<file path="src/rtl/hex_display_scanner.sv">
// ---------------------------------------------------------------------------
// hex_display_scanner
//
// Upstream feeder for a 7-segment decoder.  Holds a DIGITS-digit hex word and
// time-multiplexes it onto one shared segment bus, one digit slot at a time.
// A new word arrives over a valid/ready handshake.  It is parked in a pending
// register and only committed to the display at a frame boundary, so a frame
// never shows a mix of old and new digits.
//
// Optional feature (compile-time macro):
//   LEADING_ZERO_BLANK_EN  - when defined, a digit is suppressed if it and all
//                            higher digits are zero and its dp is clear.
//                            Digit 0 is never suppressed.  The nibble output
//                            still carries the value and scan timing is
//                            unchanged.  When undefined, every digit is lit.
//
// Parameters:
//   DIGITS        number of multiplexed digits (2..8)
//   REFRESH_DIV   clk cycles per digit slot (>= BLANK_CYCLES+2)
//   BLANK_CYCLES  cycles at slot start with all anodes off (anti-ghosting)
//
// Ports:
//   clk         in   system clock, rising edge
//   rst         in   asynchronous reset, active high
//   load_valid  in   producer presents load_data/load_dp
//   load_ready  out  scanner can accept a word
//   load_data   in   hex word, digit i = load_data[4i+3:4i], digit 0 rightmost
//   load_dp     in   decimal point per digit, 1 = lit
//   nibble      out  current digit value, to decoder b[3:0]
//   an          out  digit anodes, active low
//   dp_n        out  decimal point, active low
//   digit_idx   out  digit currently scanned
//   frame_tick  out  one-cycle pulse when digit_idx wraps to 0
// ---------------------------------------------------------------------------
module hex_display_scanner #(
    parameter int DIGITS       = 4,
    parameter int REFRESH_DIV  = 50000,
    parameter int BLANK_CYCLES = 500
) (
    input  logic                       clk,
    input  logic                       rst,
    input  logic                       load_valid,
    output logic                       load_ready,
    input  logic [4*DIGITS-1:0]        load_data,
    input  logic [DIGITS-1:0]          load_dp,
    output logic [3:0]                 nibble,
    output logic [DIGITS-1:0]          an,
    output logic                       dp_n,
    output logic [$clog2(DIGITS)-1:0]  digit_idx,
    output logic                       frame_tick
);

    localparam int PW = (REFRESH_DIV > 1) ? $clog2(REFRESH_DIV) : 1;
    localparam int IW = $clog2(DIGITS);

    localparam logic [PW-1:0] PRESC_LAST = PW'(REFRESH_DIV - 1);
    localparam logic [PW-1:0] BLANK_END  = PW'(BLANK_CYCLES);
    localparam logic [IW-1:0] IDX_LAST   = IW'(DIGITS - 1);

    typedef enum logic {
        EMPTY = 1'b0,
        FULL  = 1'b1
    } load_state_t;

    load_state_t state;

    logic [PW-1:0]            presc;
    logic [PW-1:0]            presc_nxt;
    logic [IW-1:0]            idx_nxt;
    logic                     slot_end;
    logic                     wrap;
    logic                     commit;
    logic                     suppress;
    logic                     lit;

    logic [DIGITS-1:0][3:0]   disp;
    logic [DIGITS-1:0][3:0]   pend;
    logic [DIGITS-1:0][3:0]   disp_nxt;
    logic [DIGITS-1:0]        disp_dp;
    logic [DIGITS-1:0]        pend_dp;
    logic [DIGITS-1:0]        dp_nxt;
    logic [DIGITS-1:0]        an_nxt;

    // Scan timing: the prescaler sweeps one digit slot, and the last slot of
    // the last digit is the frame wrap.  The registered outputs are computed
    // from these next-state values so they line up with presc/digit_idx.
    always_comb begin
        slot_end  = (presc == PRESC_LAST);
        wrap      = slot_end && (digit_idx == IDX_LAST);
        presc_nxt = slot_end ? '0 : presc + PW'(1);
        idx_nxt   = digit_idx;
        if (slot_end) begin
            idx_nxt = (digit_idx == IDX_LAST) ? '0 : digit_idx + IW'(1);
        end
    end

    // The display contents visible after this edge: a pending word is
    // committed exactly on the wrap edge, so the first slot to show it is
    // digit 0 of the new frame.
    always_comb begin
        commit   = (state == FULL) && wrap;
        disp_nxt = commit ? pend    : disp;
        dp_nxt   = commit ? pend_dp : disp_dp;
    end

`ifdef LEADING_ZERO_BLANK_EN
    logic zero_above;

    // A digit is suppressed while every digit from it upward is zero and its
    // own dp is off.  The walk starts at the top digit and stops before
    // digit 0, which always stays lit.
    always_comb begin
        zero_above = 1'b1;
        suppress   = 1'b0;
        for (int k = DIGITS - 1; k >= 1; k--) begin
            zero_above = zero_above & (disp_nxt[k] == 4'd0);
            if (idx_nxt == IW'(k)) begin
                suppress = zero_above & ~dp_nxt[k];
            end
        end
    end
`else
    assign suppress = 1'b0;
`endif

    // Anode enable for the upcoming slot position: dark during the blanking
    // window at slot start, and dark for the whole slot if suppressed.
    always_comb begin
        lit             = (presc_nxt >= BLANK_END) && !suppress;
        an_nxt          = '1;
        an_nxt[idx_nxt] = ~lit;
    end

    // Scan registers and all display-side outputs.
    always_ff @(posedge clk or posedge rst) begin
        if (rst) begin
            presc      <= '0;
            digit_idx  <= '0;
            frame_tick <= 1'b0;
            nibble     <= 4'd0;
            an         <= '1;
            dp_n       <= 1'b1;
        end else begin
            presc      <= presc_nxt;
            digit_idx  <= idx_nxt;
            frame_tick <= wrap;
            nibble     <= disp_nxt[idx_nxt];
            an         <= an_nxt;
            dp_n       <= lit ? ~dp_nxt[idx_nxt] : 1'b1;
        end
    end

    // Load FSM.  EMPTY accepts one word into pending; FULL holds it until
    // the frame wrap moves it into the display.  load_ready is registered,
    // so it is still low on the commit edge and no second word slips in.
    always_ff @(posedge clk or posedge rst) begin
        if (rst) begin
            state      <= EMPTY;
            load_ready <= 1'b1;
            pend       <= '0;
            pend_dp    <= '0;
            disp       <= '0;
            disp_dp    <= '0;
        end else begin
            case (state)
                EMPTY: begin
                    if (load_valid) begin
                        pend       <= load_data;
                        pend_dp    <= load_dp;
                        state      <= FULL;
                        load_ready <= 1'b0;
                    end
                end
                FULL: begin
                    if (wrap) begin
                        disp       <= pend;
                        disp_dp    <= pend_dp;
                        state      <= EMPTY;
                        load_ready <= 1'b1;
                    end
                end
                default: begin
                    state      <= EMPTY;
                    load_ready <= 1'b1;
                end
            endcase
        end
    end

endmodule

</file>
<file path="config.mk">
export PLATFORM = ihp-sg13g2
export DESIGN_NAME = hex_display_scanner
export DESIGN_NICKNAME = d
export VERILOG_FILES = /design/src/rtl/hex_display_scanner.sv
export SDC_FILE = /design/constraint.sdc
export NUM_CORES = 1
export LEC_CHECK = 0
export BUFFER_PORTS_ARGS = -buffer_cell sg13g2_buf_2
export CAP_MARGIN = 20
export CORE_MARGIN = 20
export CORE_UTILIZATION = 55
export DETAILED_ROUTE_END_ITERATION = 10
export PLACE_DENSITY_LB_ADDON = 0.15
export SYNTH_ARGS = -nofsm -noshare
export SYNTH_HDL_FRONTEND = slang
export SYNTH_SLANG_ARGS = --single-unit
</file>
<file path="constraint.sdc">
create_clock -name clk -period 1.94 [get_ports clk]
set_input_delay 0.291 -clock clk [delete_from_list [all_inputs] [get_ports clk]]
set_output_delay 0.291 -clock clk [all_outputs]
set_load 0.005 [all_outputs]
</file>
# Word level (Yosys, flattened, before mapping)
# Index checks and enable logic that the tools add are counted.
[totals] ff_bits=70 latchBits=0 ramBits=0 mem_bits_ro=0 output_inout_bits=13 wordCells=56 mem_count=0
[op_classes] addsub=2 multipliers=0 div_mod_pow=0 order_cmp=3 eq_ne=4 shift=0 muxes=18 n_bitwise=5 n_reduce_logical=6
[op_table] operator="two-way mux 16 bit" count=2
[op_table] operator="adder 16 x 1 -> 16 bit (second input constant)" count=1
[op_table] operator="== test 16 bit (second input constant)" count=1
[op_table] operator=">= comparator 16 x 9 -> 1 bit (second input constant)" count=1
[op_table] operator="binary-select mux 4 bit (select 2 bit)" count=1
[op_table] operator="two-way mux 4 bit" count=2
[op_table] operator="two-way mux 1 bit" count=7
[op_table] operator="AND reduction 2 bit" count=3
[op_table] operator="two-way mux 2 bit" count=2
[op_table] operator="NOT 4 bit" count=1
[op_table] operator="bitwise OR 4 bit" count=1
[op_table] operator="case mux 1 bit (2 select lines)" count=2
[op_table] operator="logical AND 1 bit" count=3
[op_table] operator="< comparator 2 x 3 -> 1 bit (second input constant)" count=1
[op_table] operator="NOT 1 bit" count=3
[op_table] operator="adder 2 x 1 -> 2 bit (second input constant)" count=1
[op_table] operator="binary-select mux 1 bit (select 2 bit)" count=1
[op_table] operator="demux 1 bit (select 2 bit)" count=1
[op_table] operator="== test 2 bit (second input constant)" count=1
[op_table] operator=">= comparator 2 x 1 -> 1 bit (second input constant)" count=1
[op_table] operator="!= test 2 x 1 -> 1 bit (second input constant)" count=1
[op_table] operator="!= test 2 bit (second input constant)" count=1

# Logic depth before layout (Yosys ltp)
[logic_depth] ltp_word=9 ltp_mapped=8 ltp_nobuf=7

# Worst setup path before layout
# Ideal clock, no wire load.
[synth_timing] path_kind="reg-to-reg" start="register presc[1]" end="register nibble[2]" arrival_ns=1.288 required_ns=1.821 slack_ns=0.533 stages_incl_launch_ff=9 path_buffers=1 cell_sequence="dfrbpq_1 > and4_1 > buf_2 > nand2_2 > nor2_2 > xnor2_1 > inv_2 > a221oi_1 > mux2_1"
[synth_via] elab_cells_between_ends=7
[synth_lines] item="start: declaration" line="67" rtl="logic [PW-1:0] presc;"
[synth_lines] item="start signal: assignment" line="144" rtl="presc <= presc_nxt;"
[synth_lines] item="== test 16 bit" line="88" rtl="slot_end = (presc == PRESC_LAST);"
[synth_lines] item="two-way mux 2 bit" line="92" rtl="if (slot_end) begin"
[synth_lines] item="via idx_nxt[0]" line="69" rtl="logic [IW-1:0] idx_nxt;"
[synth_lines] item="binary-select mux 4 bit (select 2 bit)" line="147" rtl="nibble <= disp_nxt[idx_nxt];"
[synth_lines] item="two-way mux 4 bit (not written as such)" line="147"
[synth_lines] item="end signal: assignment" line="147"
[synth_lines] item="end: declaration" line="46" rtl="output logic [3:0] nibble,"
# The timed path passes the listed nets, and every way through them passes these cells. The select of a mux whose other input is x is not followed.
# A chain may end at the register's enable or synchronous reset.

# Final worst setup path
[layout_timing] start="register presc[4]" end="register nibble[2]"
# The elaborated chain is that of the path after synthesis.

==> results.json <==
{
  "status": "complete, but fails checks",
  "violations": "fanout limit",
  "hpwl_um": 6492,
  "portBuffers": 35,
  "path_cells": "nor2_1, nand4_1, nor2_2, xnor2_1, inv_2, a221oi_1, mux2_1",
  "grt_use_total_pct": 6.214,
  "overflow": 0,
  "fin_nets": 368,
  "grt_pass1_wl_um": 13510,
  "hp-class": "primary input to register",
  "die_h_um": 141.2,
  "p_comb_share_pct": 1.7,
  "drv_slew": 0,
  "syn_inst": 275,
  "yosysSeqAreaShare_pct": 60.85,
  "hold_viol": 0,
  "p_sw_share_pct": 13.79,
  "ys_ff_latch": 70,
  "coreArea_um2": 9907,
  "maxSlewHeadroom_pct": 85.37,
  "drc": 0,
  "power_leakage_uw": 0.2465,
  "cts_setup_buffers": 0,
  "vdd_drop_max_v": 0.004520,
  "drive_above_1_share_pct": 16.71,
  "layout_min_cycle_time_ns": 1.706,
  "crit_path_top_delay_cell": "nand4_1",
  "ctsHoldBuffers": 0,
  "rsz0062_at_grt": "no",
  "antennaDiodeCount": 0,
  "maxCapViolations": 0,
  "required_ns": 2.15,
  "initial_utilization_pct": 56.89,
  "fin_skew_ns": 0.008139,
  "ant_nets": 0,
  "clk_pin_slew_ns": 0.03,
  "worst-path-buf-inv": 1,
  "syn_area_um2": 5636,
  "fmax_ghz": 0.5862,
  "cts-resized-gates": 0,
  "cts_tree": "done",
  "seqPwrFrac_pct": 64.7,
  "grt_max_degree": 17,
  "fin_crit_sh_pct": 87.94,
  "wirelength_um": 8473,
  "p_switching_uw": 418.5,
  "path_class": "register to register",
  "ios": 36,
  "crit_path_end_kind": "register",
  "cts_sinks": 70,
  "fp.dieW_um": 141.2,
  "via_count": 2105,
  "area_growth_pct": 15.61,
  "path_max_fanout": 7,
  "yosys_warnings": 1,
  "metal2_usage_pct": 14.62,
  "whs_ns": 0.1234,
  "dr.pass1.iters": 4,
  "synth_nets": 298,
  "grt_pass1_vias": 2207,
  "grt_util_metal3_pct": 10.68,
  "cts-htree-levels": 4,
  "dieArea_um2": 19940,
  "vias_per_cell": 5.963,
  "use_metal4_pct": 0,
  "p_per_area_nw_per_um2": 465.7,
  "clockBufferDepth": 2,
  "finalSetupViolations": 0,
  "setup_tns_ns": 0,
  "tapCellCount": 0,
  "cts_buffers": 17,
  "drt_first_iter_violations": 91,
  "avgSynthCellArea_um2": 20.49,
  "top_usage_layer": "Metal2",
  "cp_top_family": "simple AND/OR/NAND/NOR gates",
  "cp_data_arrival_time_ns": 1.92,
  "clock_latency_ns": 0.34,
  "clockPowerShare_pct": 33.7,
  "final_common_cell": "dfrbpq_1",
  "gp_congestion": 0.4895,
  "cpPeakStageDelay_ns": 0.32,
  "cp-start-kind": "register",
  "intPower_uw": 2615,
  "worst_pin_slew_ns": 0.3668,
  "clockRootBuffer": "buf_4",
  "synthDistinctLibCells": 29,
  "drv_fanout": 1,
  "wl_per_cell_um": 24.00,
  "final_cell_mix": "70 x dfrbpq_1, 36 x buf_2, 34 x mux2_1",
  "fp-row-count": 26,
  "antenna_found_initial": 0
}
==> per-stage QoR <==
stage               total power, µW  cells  setup WS [ns]  util (%)  cell area, µm²
floorplan                      2007    275         0.2201         -            5636
global placement               2030    326         0.3513     61.26            6069
detailed placement             2032    326         0.2631     61.26            6069
CTS                            3056    353         0.2494     65.77            6516
global route                   3117    353        0.07835     65.77            6516
finish                         3034    353         0.2340     65.77            6516
==> path summary, 6_finish.rpt <==
kind | start | cells past startpoint | to | slack (ns)
worst min register to register | pend[14] | 2 | disp[14] | 0.28
worst max register to register | presc[4] | 7 | nibble[2] | 0.23
worst min-delay path | load_data[1] | 3 | pend[1] | 0.12
min in group asynchronous | rst | 2 | presc[1] | 0.24
max in group asynchronous | rst | 4 | nibble[1] | 1.14
worst max-delay path | presc[4] | 7 | nibble[2] | 0.23
==> worst reg2reg max path: stages (launching register included) <==
cell      delay, ns
dfrbpq_1       0.22
nor2_1         0.13
nand4_1        0.32
nor2_2         0.23
xnor2_1        0.31
inv_2          0.10
a221oi_1       0.16
mux2_1         0.12
==> area by class of cell <==
| class | instances | area [µm²] |
|---|---|---|
| Clock inverter | 10 | 54.43 |
| Sequential cell | 70 | 3429 |
| Fill cell | 490 | 3391 |
| Multi-Input combinational cell | 171 | 1998 |
| Clock buffer | 17 | 391.9 |
| Inverter | 23 | 127.0 |
| Timing Repair Buffer | 62 | 515.3 |
==> state kept, by name, summed over array words and instances, names as in the netlist <==
register / flops
disp: 16
pend: 16
presc: 16
an: 4
disp_dp: 4
nibble: 4
pend_dp: 4
digit_idx: 2
dp_n: 1
frame_tick: 1
load_ready: 1
state: 1
==> power by group through the flow <==
stage	clock network, µW	logic [µW]	registers [µW]
2_1_floorplan	0	25.0	1980
3_3_place_gp	0	49.5	1980
3_5_place_dp	0	50.9	1980
4_1_cts	1040	51.3	1960
5_1_grt	1100	55.3	1960
6_report	1020	50.3	1960
==> synth_stat cells <==
master     n  area share (%)
a21oi_1    6            0.97
a221oi_1   6             1.5
a22oi_1    2            0.39
and2_1     4            0.64
and3_1     3            0.68
and4_1     1            0.26
buf_1     10             1.3
buf_2      1            0.16
dfrbpq_1  70              61
inv_1     22             2.1
inv_2      1            0.13
mux2_1    34              11
nand2_1   21             2.7
nand2_2    1            0.19
nand2b_1   2            0.32
nand3_1    5            0.80
nand4_1    8             1.5
nor2_1    15             1.9
nor2_2     1            0.19
nor2b_1    2            0.32
nor2b_2    1            0.23
nor3_1     9             1.4
nor4_1     2            0.39
nor4_2     2            0.77
o21ai_1   23             3.7
or2_1      4            0.64
or3_1      2            0.45
xnor2_1   12             3.1
xor2_1     5             1.3
==> logic make-up after synthesis <==
kind of cell / synth area share [%]
AND/OR/NAND/NOR: 13.52
flip-flops: 60.85
AO/OA/AOI/OAI: 6.599
multiplexers: 10.95
buffers and inverters: 3.703
XOR/XNOR: 4.379
==> metal layers <==
metal / up-vias / wire, µm
Metal1: 1158 / -
Metal3: 21 / 3991
Metal4: 0 / 85
Metal5: - / 0
Metal2: 926 / 4396
(Power assumes the default switching activity.)
